--- config.mk ---
export PLATFORM = ihp-sg13g2
export DESIGN_NAME = regbank_arbiter_flat
export DESIGN_NICKNAME = d
export VERILOG_FILES = /design/src/rtl/regbank_arbiter_if.sv /design/src/rtl/regbank_arbiter.sv /design/src/flat_wrapper.sv
export SDC_FILE = /design/constraint.sdc
export NUM_CORES = 1
export LEC_CHECK = 0
export BUFFER_PORTS_ARGS = -buffer_cell sg13g2_buf_2
export CORE_UTILIZATION = 47
export CTS_CLUSTER_DIAMETER = 60
export DETAILED_ROUTE_END_ITERATION = 16
export PLACE_DENSITY = 0.87
export RECOVER_POWER = 50
export SYNTH_ARGS = -nofsm -noshare
export SYNTH_HDL_FRONTEND = slang
export SYNTH_SLANG_ARGS = --single-unit
--- constraint.sdc ---
create_clock -name clk -period 3.2 [get_ports clk]
set_clock_uncertainty 0.1 [all_clocks]
set_input_delay 0.32 -clock clk [delete_from_list [all_inputs] [get_ports clk]]
set_output_delay 0.32 -clock clk [all_outputs]
set_load 0.01 [all_outputs]
--- src/rtl/regbank_arbiter_if.sv ---
// Bus bundle between the two register-bank requesters, the arbiter and the bank.
// The slave modport is the arbiter's view; master is the requester/bank side.
interface regbank_arbiter_if #(
    parameter int ADDR_W = 4,
    parameter int DATA_W = 32
);
    logic              m0_req;
    logic              m0_we;
    logic [ADDR_W-1:0] m0_addr;
    logic [DATA_W-1:0] m0_wdata;
    logic              m0_ack;
    logic [DATA_W-1:0] m0_rdata;

    logic              m1_req;
    logic              m1_we;
    logic [ADDR_W-1:0] m1_addr;
    logic [DATA_W-1:0] m1_wdata;
    logic              m1_ack;
    logic [DATA_W-1:0] m1_rdata;

    logic              bank_wr;
    logic [ADDR_W-1:0] bank_addr;
    logic [DATA_W-1:0] bank_wdata;
    logic [DATA_W-1:0] bank_rdata;

    logic              busy;

    modport slave (
        input  m0_req, m0_we, m0_addr, m0_wdata,
        output m0_ack, m0_rdata,
        input  m1_req, m1_we, m1_addr, m1_wdata,
        output m1_ack, m1_rdata,
        output bank_wr, bank_addr, bank_wdata,
        input  bank_rdata,
        output busy
    );

    modport master (
        output m0_req, m0_we, m0_addr, m0_wdata,
        input  m0_ack, m0_rdata,
        output m1_req, m1_we, m1_addr, m1_wdata,
        input  m1_ack, m1_rdata,
        input  bank_wr, bank_addr, bank_wdata,
        output bank_rdata,
        input  busy
    );
endinterface

--- src/rtl/regbank_arbiter.sv ---
// Two-requester arbiter (host m0, SPI engine m1) for the single-port register bank.
// Round-robin by default; define REGBANK_ARB_FIXED_PRIO_EN for fixed m0 priority.
module regbank_arbiter #(
    parameter int ADDR_W = 4,
    parameter int DATA_W = 32
) (
    input  logic              clk,
    input  logic              rst,
    regbank_arbiter_if.slave  bus
);

    typedef enum logic [1:0] {
        ST_IDLE   = 2'd0,
        ST_ACCESS = 2'd1,
        ST_DONE   = 2'd2
    } state_e;

    state_e            state_q,      state_d;
    logic              grant_q,      grant_d;
`ifndef REGBANK_ARB_FIXED_PRIO_EN
    logic              last_grant_q, last_grant_d;
`endif
    logic              bank_wr_q,    bank_wr_d;
    logic [ADDR_W-1:0] bank_addr_q,  bank_addr_d;
    logic [DATA_W-1:0] bank_wdata_q, bank_wdata_d;
    logic              m0_ack_q,     m0_ack_d;
    logic              m1_ack_q,     m1_ack_d;
    logic [DATA_W-1:0] m0_rdata_q,   m0_rdata_d;
    logic [DATA_W-1:0] m1_rdata_q,   m1_rdata_d;
    logic              busy_q,       busy_d;
    logic              pick_m1_s;

    // Arbitration decision among the currently requesting masters.
    always_comb begin
        pick_m1_s = 1'b0;
        if (bus.m0_req && bus.m1_req) begin
`ifdef REGBANK_ARB_FIXED_PRIO_EN
            pick_m1_s = 1'b0;
`else
            pick_m1_s = ~last_grant_q;
`endif
        end else if (bus.m1_req) begin
            pick_m1_s = 1'b1;
        end else begin
            pick_m1_s = 1'b0;
        end
    end

    // Next-state and next-output logic; the bank_* registers double as the latched request.
    always_comb begin
        state_d      = state_q;
        grant_d      = grant_q;
`ifndef REGBANK_ARB_FIXED_PRIO_EN
        last_grant_d = last_grant_q;
`endif
        bank_wr_d    = 1'b0;
        bank_addr_d  = {ADDR_W{1'b0}};
        bank_wdata_d = {DATA_W{1'b0}};
        m0_ack_d     = 1'b0;
        m1_ack_d     = 1'b0;
        m0_rdata_d   = {DATA_W{1'b0}};
        m1_rdata_d   = {DATA_W{1'b0}};

        case (state_q)
            ST_IDLE: begin
                if (bus.m0_req || bus.m1_req) begin
                    grant_d = pick_m1_s;
                    state_d = ST_ACCESS;
                    if (pick_m1_s) begin
                        bank_wr_d    = bus.m1_we;
                        bank_addr_d  = bus.m1_addr;
                        bank_wdata_d = bus.m1_wdata;
                    end else begin
                        bank_wr_d    = bus.m0_we;
                        bank_addr_d  = bus.m0_addr;
                        bank_wdata_d = bus.m0_wdata;
                    end
                end else begin
                    state_d = ST_IDLE;
                end
            end
            ST_ACCESS: begin
                state_d = ST_DONE;
                if (grant_q) begin
                    m1_ack_d   = 1'b1;
                    m1_rdata_d = bus.bank_rdata;
                end else begin
                    m0_ack_d   = 1'b1;
                    m0_rdata_d = bus.bank_rdata;
                end
            end
            ST_DONE: begin
                state_d = ST_IDLE;
`ifndef REGBANK_ARB_FIXED_PRIO_EN
                last_grant_d = grant_q;
`endif
            end
            default: begin
                state_d = ST_IDLE;
            end
        endcase

        busy_d = (state_d != ST_IDLE);
    end

    // State and output registers; async reset also kills an in-flight bank strobe.
    always_ff @(posedge clk or posedge rst) begin
        if (rst) begin
            state_q      <= ST_IDLE;
            grant_q      <= 1'b0;
`ifndef REGBANK_ARB_FIXED_PRIO_EN
            last_grant_q <= 1'b1;
`endif
            bank_wr_q    <= 1'b0;
            bank_addr_q  <= {ADDR_W{1'b0}};
            bank_wdata_q <= {DATA_W{1'b0}};
            m0_ack_q     <= 1'b0;
            m1_ack_q     <= 1'b0;
            m0_rdata_q   <= {DATA_W{1'b0}};
            m1_rdata_q   <= {DATA_W{1'b0}};
            busy_q       <= 1'b0;
        end else begin
            state_q      <= state_d;
            grant_q      <= grant_d;
`ifndef REGBANK_ARB_FIXED_PRIO_EN
            last_grant_q <= last_grant_d;
`endif
            bank_wr_q    <= bank_wr_d;
            bank_addr_q  <= bank_addr_d;
            bank_wdata_q <= bank_wdata_d;
            m0_ack_q     <= m0_ack_d;
            m1_ack_q     <= m1_ack_d;
            m0_rdata_q   <= m0_rdata_d;
            m1_rdata_q   <= m1_rdata_d;
            busy_q       <= busy_d;
        end
    end

    assign bus.bank_wr    = bank_wr_q;
    assign bus.bank_addr  = bank_addr_q;
    assign bus.bank_wdata = bank_wdata_q;
    assign bus.m0_ack     = m0_ack_q;
    assign bus.m1_ack     = m1_ack_q;
    assign bus.m0_rdata   = m0_rdata_q;
    assign bus.m1_rdata   = m1_rdata_q;
    assign bus.busy       = busy_q;

endmodule

--- src/flat_wrapper.sv ---
// flat-port wrapper written by rule: the top's interface ports become plain ports
module regbank_arbiter_flat 
#(
    parameter int ADDR_W = 4,
    parameter int DATA_W = 32
)
  (clk, rst, bus_m0_req, bus_m0_we, bus_m0_addr, bus_m0_wdata, bus_m0_ack, bus_m0_rdata, bus_m1_req, bus_m1_we, bus_m1_addr, bus_m1_wdata, bus_m1_ack, bus_m1_rdata, bus_bank_wr, bus_bank_addr, bus_bank_wdata, bus_bank_rdata, bus_busy);
  regbank_arbiter_if #(.ADDR_W(ADDR_W), .DATA_W(DATA_W)) bus_i ();
  input  logic clk;
  input  logic rst;
  input wire logic [$bits(bus_i.m0_req)-1:0] bus_m0_req;
  input wire logic [$bits(bus_i.m0_we)-1:0] bus_m0_we;
  input wire logic [$bits(bus_i.m0_addr)-1:0] bus_m0_addr;
  input wire logic [$bits(bus_i.m0_wdata)-1:0] bus_m0_wdata;
  output wire logic [$bits(bus_i.m0_ack)-1:0] bus_m0_ack;
  output wire logic [$bits(bus_i.m0_rdata)-1:0] bus_m0_rdata;
  input wire logic [$bits(bus_i.m1_req)-1:0] bus_m1_req;
  input wire logic [$bits(bus_i.m1_we)-1:0] bus_m1_we;
  input wire logic [$bits(bus_i.m1_addr)-1:0] bus_m1_addr;
  input wire logic [$bits(bus_i.m1_wdata)-1:0] bus_m1_wdata;
  output wire logic [$bits(bus_i.m1_ack)-1:0] bus_m1_ack;
  output wire logic [$bits(bus_i.m1_rdata)-1:0] bus_m1_rdata;
  output wire logic [$bits(bus_i.bank_wr)-1:0] bus_bank_wr;
  output wire logic [$bits(bus_i.bank_addr)-1:0] bus_bank_addr;
  output wire logic [$bits(bus_i.bank_wdata)-1:0] bus_bank_wdata;
  input wire logic [$bits(bus_i.bank_rdata)-1:0] bus_bank_rdata;
  output wire logic [$bits(bus_i.busy)-1:0] bus_busy;
  assign bus_i.m0_req = bus_m0_req;
  assign bus_i.m0_we = bus_m0_we;
  assign bus_i.m0_addr = bus_m0_addr;
  assign bus_i.m0_wdata = bus_m0_wdata;
  assign bus_m0_ack = bus_i.m0_ack;
  assign bus_m0_rdata = bus_i.m0_rdata;
  assign bus_i.m1_req = bus_m1_req;
  assign bus_i.m1_we = bus_m1_we;
  assign bus_i.m1_addr = bus_m1_addr;
  assign bus_i.m1_wdata = bus_m1_wdata;
  assign bus_m1_ack = bus_i.m1_ack;
  assign bus_m1_rdata = bus_i.m1_rdata;
  assign bus_bank_wr = bus_i.bank_wr;
  assign bus_bank_addr = bus_i.bank_addr;
  assign bus_bank_wdata = bus_i.bank_wdata;
  assign bus_i.bank_rdata = bus_bank_rdata;
  assign bus_busy = bus_i.busy;
  regbank_arbiter #(.ADDR_W(ADDR_W), .DATA_W(DATA_W)) u_core (.clk(clk), .rst(rst), .bus(bus_i));
endmodule
### Yosys cells after proc, flatten, opt, wreduce, memory -nomap -nowiden

Index checks and enable logic that the tools add are counted.

* bits in registers: 108
* word-level logic and storage cells: 40
* output and inout bits: 104
* input port bits: 110

* reductions and logical operators: 5
* equality and inequality tests: 2
* bitwise logic cells: 1
* mux-type cells: 21

Operator list (count)
* $mux 32: 7
* $mux 4: 3
* $mux 1: 10
* $pmux 2 s2: 1
* $eq 2x1->1 const B: 1
* $eq 2x2->1 const B: 1
* $logic_not 2->1: 1
* $reduce_and 2->1: 1
* $reduce_bool 2->1: 1
* $logic_and 1x1->1: 1
* $logic_or 1x1->1: 1
* $not 1->1: 1

### Depth between registers and ports, before layout

Gate-level depths: netlist of run 1.

* word-level depth: 5
* mapped depth: 5
* depth with buffers taken out: 3

### Worst setup path before layout of run 1

Ideal clock, no wire load.

* path kind: input -> register
* start point: input port bus_m0_req
* end point: register u_core.bank_addr_q[0] (netlist: u_core.bus.bank_addr[0])
* buffers on the path: 2
* stages on the path: 5
* data arrival time: 0.736 ns
* data required time: 2.974 ns
* setup slack: 2.238 ns
* library setup time: 0.126 ns
* cell sequence: nor2b_2 -> buf_4 -> buf_8 -> o21ai_1 -> a21oi_1

* cells in the longest elaborated chain, start to end: 5
* elaborated cells between the ends (all ways): 6

RTL lines
* start, declared: line flat_wrapper.sv:11 `input wire logic [$bits(bus_i.m0_req)-1:0] bus_m0_req;`
* $logic_and 1x1->1: line regbank_arbiter.sv:36 `if (bus.m0_req && bus.m1_req) begin`
* $mux 1: line regbank_arbiter.sv:36
* $mux 4: line regbank_arbiter.sv:69 `if (pick_m1_s) begin`
* $mux 4 *: line regbank_arbiter.sv:66 `if (bus.m0_req || bus.m1_req) begin`
* $mux 4 *: line regbank_arbiter.sv:64 `case (state_q)`
* named net u_core.bank_addr_d[0]: line regbank_arbiter.sv:24 `logic [ADDR_W-1:0] bank_addr_q, bank_addr_d;`
* end signal, assigned: line regbank_arbiter.sv:115 `bank_addr_q <= {ADDR_W{1'b0}};`
* end signal, assigned: line regbank_arbiter.sv:129 `bank_addr_q <= bank_addr_d;`
* end, declared: line regbank_arbiter.sv:24

The timed path passes the listed nets; every way through them passes the cells marked *.
A chain may end at the register's enable or synchronous reset.

### Worst setup path after layout of run 1

* start point: register u_core.state_q[1]
* end point: register u_core.m1_rdata_q[20] (netlist: u_core.bus.m1_rdata[20])

* cells in the longest elaborated chain, start to end: 2

RTL lines
* start, declared: line regbank_arbiter.sv:18 `state_e state_q, state_d;`
* start signal, assigned: line regbank_arbiter.sv:123 `state_q <= state_d;`
* $eq 2x1->1: line regbank_arbiter.sv:64
* $mux 32: line regbank_arbiter.sv:64
* named net u_core.m1_rdata_d[20]: line regbank_arbiter.sv:29 `logic [DATA_W-1:0] m1_rdata_q, m1_rdata_d;`
* end signal, assigned: line regbank_arbiter.sv:120 `m1_rdata_q <= {DATA_W{1'b0}};`
* end signal, assigned: line regbank_arbiter.sv:134 `m1_rdata_q <= m1_rdata_d;`
* end, declared: line regbank_arbiter.sv:29

The timed path passes the listed nets, and every way through them passes these cells.

==> results.sh, run 1 <==
export IMPL_syn_to_final_growth_pct=31.29
export IMPL_drtIter0Drc=199
export IMPL_htree_levels=4
export IMPL_critPathMaxFanout=8
export IMPL_startpoint_type="flop"
export IMPL_layout_drive_gt1_share_pct=29.88
export IMPL_tightest_slew_ns=0.2899
export IMPL_final_common_cell="buf_2"
export IMPL_clk_latency_ns=0.33
export IMPL_clkTransAtPathRegs_ns=0.04
export IMPL_drv_fanout=1
export IMPL_postCtsSetupBuffers=0
export IMPL_rrSetupSlack_ns=1.67
export IMPL_rsz0062_at_grt="no"
export IMPL_ant_nets=0
export IMPL_p_leak_uw=0.3976
export IMPL_place_inst=564
export IMPL_wl_metal3_um=6956
export IMPL_critPathLaunch="u_core.state_q[1]"
export IMPL_crit_required_ns=3.31
export IMPL_hold_depth=2
export IMPL_min_to="u_core.bus.m0_rdata[9]"
export IMPL_status="complete, but fails checks"
export IMPL_start_util_pct=48.98
export IMPL_totalPowerFinal_uw=3727
export IMPL_r2r_start="u_core.state_q[1]"
export IMPL_ios=214
export IMPL_die_h_um=160.4
export IMPL_post_place_ws_ns=1.611
export IMPL_clock_fmax_ghz=0.6554
export IMPL_wl_metal4_um=400
export IMPL_slew_headroom_pct=88.44
export IMPL_cts_root_buffer="buf_4"
export IMPL_synth_cells=327
export IMPL_die_width_um=160.4
export IMPL_netlist_area_um2=7394
export IMPL_fillers=765
export IMPL_rr_worst_depth=7
export IMPL_synth_cell_types=19
export IMPL_layout_nets=697
export IMPL_cp_end_kind="flop"
export IMPL_violations="fanout limit"
export IMPL_antenna_cells=0
export IMPL_p_per_area_nw_per_um2=383.9
export IMPL_hold_viol=0
export IMPL_maxCapViolCount=0
export IMPL_drc=0
export IMPL_dp_hpwl_um=14420
export IMPL_fin_crit_ns=1.526
export IMPL_cts_buffer_depth=2
export IMPL_holdCritPathClass="in -> reg"
export IMPL_setup_violations=0
export IMPL_cts_resized=0
export IMPL_ys_seq_area_share_pct=71.56
export IMPL_gp_congestion=0.5873
export IMPL_clock_sinks=108
export IMPL_cts_buffers=17
export IMPL_final_setup_tns_ns=0
export IMPL_grt_pass1_vias=3312
export IMPL_ir_drop_v=0.004710
export IMPL_rows=32
export IMPL_antenna_found_initial=0
export IMPL_period_share_pct=47.68
export IMPL_dieArea_um2=25740
export IMPL_core_area_um2=15100
export IMPL_instances_no_fill=589
export IMPL_grt_overflow=0
export IMPL_synth_seq_cells=108
export IMPL_min_delay_start="bus_bank_rdata[9]"
export IMPL_wire_per_inst_um=30.13
export IMPL_rr_endpoint="u_core.bus.m1_rdata[20]"
export IMPL_setup_ws_ns=1.674
export IMPL_totalWireLength_um=17750
export IMPL_io_buffers=213
export IMPL_tritoncts="built"
export IMPL_grt_pass1_wl_um=26140
export IMPL_drv_slew=0
export IMPL_n_tap_cell=0
export IMPL_via_per_inst=5.562
export IMPL_gr_usage_all_layers_pct=9.221
export IMPL_mostFrequentLayoutCells="158 x buf_2, 108 x dfrbpq_1, 106 x buf_1"
export IMPL_yosys_warnings=1
export IMPL_wl_metal2_um=10390
export IMPL_first_pass_iters=4
export IMPL_path_class="reg -> reg"
export IMPL_synth_net_count=437
export IMPL_grt_max_degree=17
export IMPL_vias=3276
export IMPL_arrival_ns=1.64
export IMPL_syn_area_per_cell_um2=22.61
## power by group
part | internal, uW | switching (uW) | total (uW)
clock network | 381 | 308 | 689
registers | 2270 | 64.6 | 2330
logic | 291 | 414 | 705
total | 2940 | 787 | 3730
## state kept, by name, indices dropped and copies added (netlist names)
register and flops:
u_core.state_q 2, u_core.grant_q 1, u_core.bus.m1_rdata 32, u_core.bus.bank_addr 4
u_core.bus.m0_rdata 32, u_core.bus.m0_ack 1, u_core.bus.busy 1, u_core.bus.bank_wr 1
u_core.bus.m1_ack 1, u_core.last_grant_q 1, u_core.bus.bank_wdata 32
## cell usage after synthesis
| cell | number | area, um^2 |
|---|---|---|
| dfrbpq_1 | 108 | 5291 |
| and2_1 | 64 | 580.6 |
| o21ai_1 | 38 | 344.7 |
| a21oi_1 | 37 | 335.7 |
| nand3_1 | 37 | 335.7 |
| buf_1 | 9 | 65.32 |
| buf_2 | 8 | 72.58 |
| buf_8 | 8 | 188.7 |
| inv_1 | 5 | 27.22 |
| buf_4 | 2 | 29.03 |
| nand2b_1 | 2 | 18.14 |
| nor2_2 | 2 | 21.77 |
| a21o_1 | 1 | 12.70 |
| mux2_1 | 1 | 18.14 |
| nand2_1 | 1 | 7.258 |
| nand2b_2 | 1 | 14.52 |
| nor2_1 | 1 | 7.258 |
| nor2b_2 | 1 | 12.70 |
| nor4_1 | 1 | 10.89 |
## stage by stage
stage	area (um^2)	hold WS [ns]	utilization [%]
final	9707	0.03396	64.30
after global routing	9707	0.006878	64.30
after CTS	9754	0.02113	64.62
after detailed placement	9341	0.2239	61.88
after global placement	9341	0.2183	61.88
after floorplan	7394	0.1992	-
## metal layers
layer   GRT usage (%)  vias up  part of all wire (%)
Metal1              -     1704                     -
Metal3          12.82       89                    39
Metal4              0        0                   2.3
Metal5              0        -                     0
Metal2          25.60     1483                    59
## cell type report
type	instances	area, um^2	share of cell area, %
flip-flops and latches	108	5291	54.50
repair buffers	268	2268	23.36
multi-input cells	187	1707	17.59
clock buffers	17	391.9	4.037
inverters	5	27.22	0.2804
clock inverters	4	21.77	0.2243
## worst max-delay path by stage
stage | endpoint | slack, ns | cells after the start
floorplan | u_core.bus.bank_addr[0] | 0.72 | 1
global placement | u_core.bus.m0_rdata[17] | 1.67 | 6
detailed placement | u_core.bus.m0_rdata[13] | 1.61 | 6
CTS | u_core.bus.m1_rdata[20] | 1.75 | 7
global route | u_core.bus.m1_rdata[20] | 1.50 | 7
finish | u_core.bus.m1_rdata[20] | 1.67 | 7
## worst max-delay path, stage by stage, from the launching register on
cell and delay (ns):
dfrbpq_1 0.20, nand2b_1 0.15, nor2_1 0.15, buf_1 0.19, buf_1 0.16, buf_1 0.15, buf_1 0.18, and2_1 0.13
## kinds of logic (layout without fill, tap and decap cells)
| group | count (synthesis) | count (layout) | synth area share (%) |
|---|---|---|---|
| AND/OR/NAND/NOR | 110 | 110 | 13.64 |
| AO/OA/AOI/OAI | 76 | 76 | 9.374 |
| flip-flops | 108 | 108 | 71.56 |
| buffers and inverters | 32 | 294 | 5.178 |
| multiplexers | 1 | 1 | 0.2454 |
## repair_timing
item,in CTS,in global routing
endpoints found under the setup margin,0,0
hold buffers,0,4
hold endpoints to repair,0,5
Power figures use the tool's default switching activity.
==> run 2, diff against run 1 <==
- CORE_UTILIZATION: 47 -> 42
- PLACE_DENSITY: 0.87 -> 0.82
- clock period: 3.2 -> 1.3 ns (I/O delays scaled with it)
==> results.sh, run 2 (synthesis results as in run 1) <==
export IMPL_arrival_ns=1.35
export IMPL_startpoint_type="flop"
export IMPL_totalWireLength_um=21460
export IMPL_path_class="reg -> reg"
export IMPL_die_width_um=167.7
export IMPL_place_area_um2=9595
export IMPL_mostFrequentLayoutCells="171 x buf_2, 108 x dfrbpq_1, 107 x dlygate4sd3_1"
export IMPL_drv_fanout=1
export IMPL_final_common_cell="buf_2"
export IMPL_tightest_slew_ns=0.2527
export IMPL_period_share_pct=94.69
export IMPL_setup_violations=0
export IMPL_cts_buffer_depth=2
export IMPL_ant_nets=0
export IMPL_clkTransAtPathRegs_ns=0.04
export IMPL_wire_per_inst_um=30.53
export IMPL_ios=214
export IMPL_n_tap_cell=0
export IMPL_p_per_area_nw_per_um2=831.7
export IMPL_clk_latency_ns=0.33
export IMPL_core_area_um2=16960
export IMPL_dieArea_um2=28120
export IMPL_via_per_inst=5.647
export IMPL_layout_drive_gt1_share_pct=29.02
export IMPL_p_leak_uw=0.4504
export IMPL_clock_fmax_ghz=0.8124
export IMPL_ir_drop_v=0.009842
export IMPL_grt_max_degree=17
export IMPL_clock_sinks=108
export IMPL_io_buffers=213
export IMPL_cts_buffers=17
export IMPL_holdWs_ns=0.06336
export IMPL_drv_slew=0
export IMPL_fillers=713
export IMPL_maxCapViolCount=0
export IMPL_drtIter0Drc=289
export IMPL_grt_pass1_vias=4039
export IMPL_start_util_pct=43.58
export IMPL_tritoncts="built"
export IMPL_die_h_um=167.7
export IMPL_grt_overflow=0
export IMPL_dp_hpwl_um=14220
export IMPL_antenna_found_initial=0
export IMPL_drc=0
export IMPL_cp_end_kind="flop"
export IMPL_critPathMaxFanout=7
export IMPL_layout_nets=811
export IMPL_status="complete, but fails checks"
export IMPL_setup_ws_ns=0.06905
export IMPL_antenna_cells=0
export IMPL_gr_usage_all_layers_pct=10.33
export IMPL_hold_viol=0
export IMPL_rows=34
export IMPL_violations="fanout limit"
export IMPL_grt_pass1_wl_um=31660
export IMPL_slew_headroom_pct=89.92
export IMPL_fin_crit_ns=1.231
export IMPL_post_place_ws_ns=0.2290
export IMPL_cts_root_buffer="buf_4"
export IMPL_vias=3970
export IMPL_first_pass_iters=4
export IMPL_htree_levels=4
export IMPL_gp_congestion=0.5955
export IMPL_syn_to_final_growth_pct=58.01
export IMPL_fin_area_um2=11680
export IMPL_crit_required_ns=1.42
export IMPL_holdCritPathClass="in -> reg"
[run 2: area by class of cell]
class | instances | area, um^2 | share of cell area, %
sequential | 108 | 5291 | 45.29
clock buffer | 17 | 391.9 | 3.355
multi-input combinational | 187 | 1720 | 14.72
timing repair buffer | 382 | 4231 | 36.22
inverter | 5 | 27.22 | 0.2330
clock inverter | 4 | 21.77 | 0.1864
[run 2: path summary, 6_finish.rpt]
path	slack (ns)	end	depth (start not counted)	startpoint
min	0.06	u_core.state_q[0]	4	bus_m0_req
min in group asynchronous	0.17	u_core.bus.m1_rdata[28]	3	rst
max	0.07	u_core.bus.bank_addr[3]	5	u_core.last_grant_q
min reg2reg	0.23	u_core.grant_q	1	u_core.grant_q
max reg2reg	0.07	u_core.bus.bank_addr[3]	5	u_core.last_grant_q
max in group asynchronous	0.53	u_core.bus.bank_wdata[27]	4	rst
[run 2: metal layers]
metal   wire length, um  track usage [%]  vias up  share of wire, %
Metal1                -                -     1937                 -
Metal2            11920            28.23     1794                56
Metal3             7588            12.81      239                35
Metal4             1952            2.511        0               9.1
Metal5                0                0        -                 0
[run 2: critical path: stages, from the launching register on]
cell           delay [ns]
dfrbpq_1             0.21
nor2b_2              0.10
buf_2                0.16
o21ai_1              0.09
a21oi_1              0.09
dlygate4sd3_1        0.37
[run 2: timing repair]
item	in CTS	in global routing
resized for setup	0	1
endpoints found under the setup margin	0	1
setup buffers	0	4
hold buffers	107	0
endpoints found under the hold margin	101	0
[run 2: report_power, final]
group	internal [uW]	switching (uW)
clock	938	757
sequential	5580	166
combinational	1140	1130
total	7660	2050
[run 2: per-stage QoR]
stage / util (%) / total power [uW] / std cells / setup TNS [ns]
CTS: 69.29 / 9757 / 699 / 0
global route: 68.87 / 10120 / 703 / -0.002913
detailed placement: 56.56 / 7876 / 571 / 0
floorplan: - / 6799 / 327 / 0
global placement: 56.56 / 7816 / 571 / 0
finish: 68.87 / 9717 / 703 / 0
==> run 3, diff against run 2 <==
- HOLD_SLACK_MARGIN: not set -> 0.12
==> results.sh, run 3 (synthesis results as in run 1) <==
export IMPL_setup_violations=0
export IMPL_totalPowerFinal_uw=9706
export IMPL_layout_drive_gt1_share_pct=22.27
export IMPL_path_class="in -> reg"
export IMPL_layout_nets=822
export IMPL_instances_no_fill=714
export IMPL_timing_critical_path_to="u_core.bus.bank_wdata[4]"
export IMPL_startpoint_type="input port"
export IMPL_rr_endpoint="u_core.bus.bank_wdata[0]"
export IMPL_core_area_um2=16960
export IMPL_die_width_um=167.7
export IMPL_vias=4030
export IMPL_grt_max_degree=17
export IMPL_rows=34
export IMPL_io_buffers=213
export IMPL_cts_buffers=17
export IMPL_dp_hpwl_um=14220
export IMPL_htree_levels=4
export IMPL_syn_to_final_growth_pct=59.41
export IMPL_rrSetupSlack_ns=0.04
export IMPL_via_per_inst=5.644
export IMPL_drc=0
export IMPL_fin_crit_ns=1.266
export IMPL_tritoncts="built"
export IMPL_arrival_ns=1.37
export IMPL_first_pass_iters=4
export IMPL_cp_end_kind="flop"
export IMPL_n_tap_cell=0
export IMPL_dieArea_um2=28120
export IMPL_antenna_found_initial=0
export IMPL_antenna_cells=0
export IMPL_grt_pass1_vias=4084
export IMPL_violations="fanout limit"
export IMPL_hold_viol=0
export IMPL_clock_fmax_ghz=0.7897
export IMPL_rr_worst_depth=5
export IMPL_grt_overflow=0
export IMPL_clock_sinks=108
export IMPL_clkTransAtPathRegs_ns=0.04
export IMPL_die_h_um=167.7
export IMPL_clk_latency_ns=0.33
export IMPL_r2r_start="u_core.last_grant_q"
export IMPL_gr_usage_all_layers_pct=10.66
export IMPL_wire_per_inst_um=30.66
export IMPL_holdCritPathClass="in -> reg"
export IMPL_maxCapViolCount=0
export IMPL_cp_common_cell="dlygate4sd3_1"
export IMPL_crit_slowest_cell="dlygate4sd3_1"
export IMPL_cts_root_buffer="buf_4"
export IMPL_slew_headroom_pct=89.78
export IMPL_gp_congestion=0.5955
export IMPL_drv_fanout=1
export IMPL_drtIter0Drc=322
export IMPL_cts_buffer_depth=2
export IMPL_ios=214
export IMPL_ant_nets=0
export IMPL_fillers=736
export IMPL_period_share_pct=97.40
export IMPL_totalWireLength_um=21890
export IMPL_p_per_area_nw_per_um2=823.5
export IMPL_mostFrequentLayoutCells="139 x buf_1, 123 x buf_2, 117 x dlygate4sd3_1"
export IMPL_crit_required_ns=1.40
export IMPL_critPathLaunch="bus_m1_req"
export IMPL_path_cells="dlygate4sd3_1, buf_4, inv_4, buf_1, o21ai_1, dlygate4sd3_1, a21oi_1"
export IMPL_place_inst=571
export IMPL_start_util_pct=43.58
export IMPL_p_leak_uw=0.4384
export IMPL_grt_pass1_wl_um=32520
export IMPL_status="complete, but fails checks"
export IMPL_critPathMaxFanout=8
export IMPL_ir_drop_v=0.008561
export IMPL_tightest_slew_ns=0.2562
export IMPL_slowest_delay_ns=0.40
export IMPL_drv_slew=0
export IMPL_final_common_cell="buf_1"
## run 3: cell types whose count changed in the layout (fill, tap and decap cells not counted)
cell           before  now
inv_4               0    1
inv_1               9    8
buf_4               3    5
buf_2             171  123
dlygate4sd3_1     107  117
buf_1              92  139
## run 3: layout make-up
cell class                      instances  area, um^2  share of cell area, %
Timing Repair Buffer                  393        4329                  36.73
Sequential cell                       108        5291                  44.89
Clock buffer                           17       391.9                  3.325
Multi-Input combinational cell        187        1720                  14.59
Clock inverter                          4       21.77                 0.1847
Inverter                                5       32.66                 0.2771
## run 3: timing repair
action                                  4_1_cts  5_1_grt
resized for setup                             0        6
hold buffers                                117        0
hold endpoints to repair                    113        0
setup buffers                                 0        5
endpoints found under the setup margin        0        5
## run 3: where the power goes
group / total [uW] / internal, uW / switching (uW)
Sequential: 5750 / 5580 / 166
Clock: 1690 / 937 / 752
Combinational: 2270 / 1120 / 1140
## run 3: worst max-delay path, delay by kind of cell
family	cells	cell delay, ns
AOI/OAI and AO/OA	2	0.19
buffers and inverters	5	1.05
## run 3: worst min path at each step
stage	startpoint	end	slack, ns	depth (start not counted)
global route	bus_m0_req	u_core.bus.bank_wdata[23]	0.18	5
floorplan	bus_bank_rdata[0]	u_core.bus.m0_rdata[0]	0.12	1
global placement	bus_bank_rdata[10]	u_core.bus.m1_rdata[10]	0.19	2
finish	bus_m0_req	u_core.bus.bank_wdata[18]	0.19	5
CTS	bus_m0_req	u_core.bus.bank_wdata[11]	0.14	5
detailed placement	bus_bank_rdata[5]	u_core.bus.m1_rdata[5]	0.19	2
## run 3: stage by stage
stage	setup TNS [ns]	worst slack (ns)	hold WS (ns)	instance area [um^2]	utilization, %
after detailed placement	0	0.2290	0.1866	9595	56.56
after CTS	0	0.009951	0.1443	11920	70.26
final	0	0.03375	0.1864	11790	69.48
after global placement	0	0.2503	0.1863	9595	56.56
after global routing	-0.008697	-0.008697	0.1810	11790	69.48
after floorplan	0	0.3960	0.1165	7399	-
## run 3: layer usage
layer   routed length (um)  track usage, %  share of wire [%]
Metal3                7628           12.90                 35
Metal4                2211           2.996                 10
Metal5                   1               0             0.0046
Metal2               12050           29.12                 55
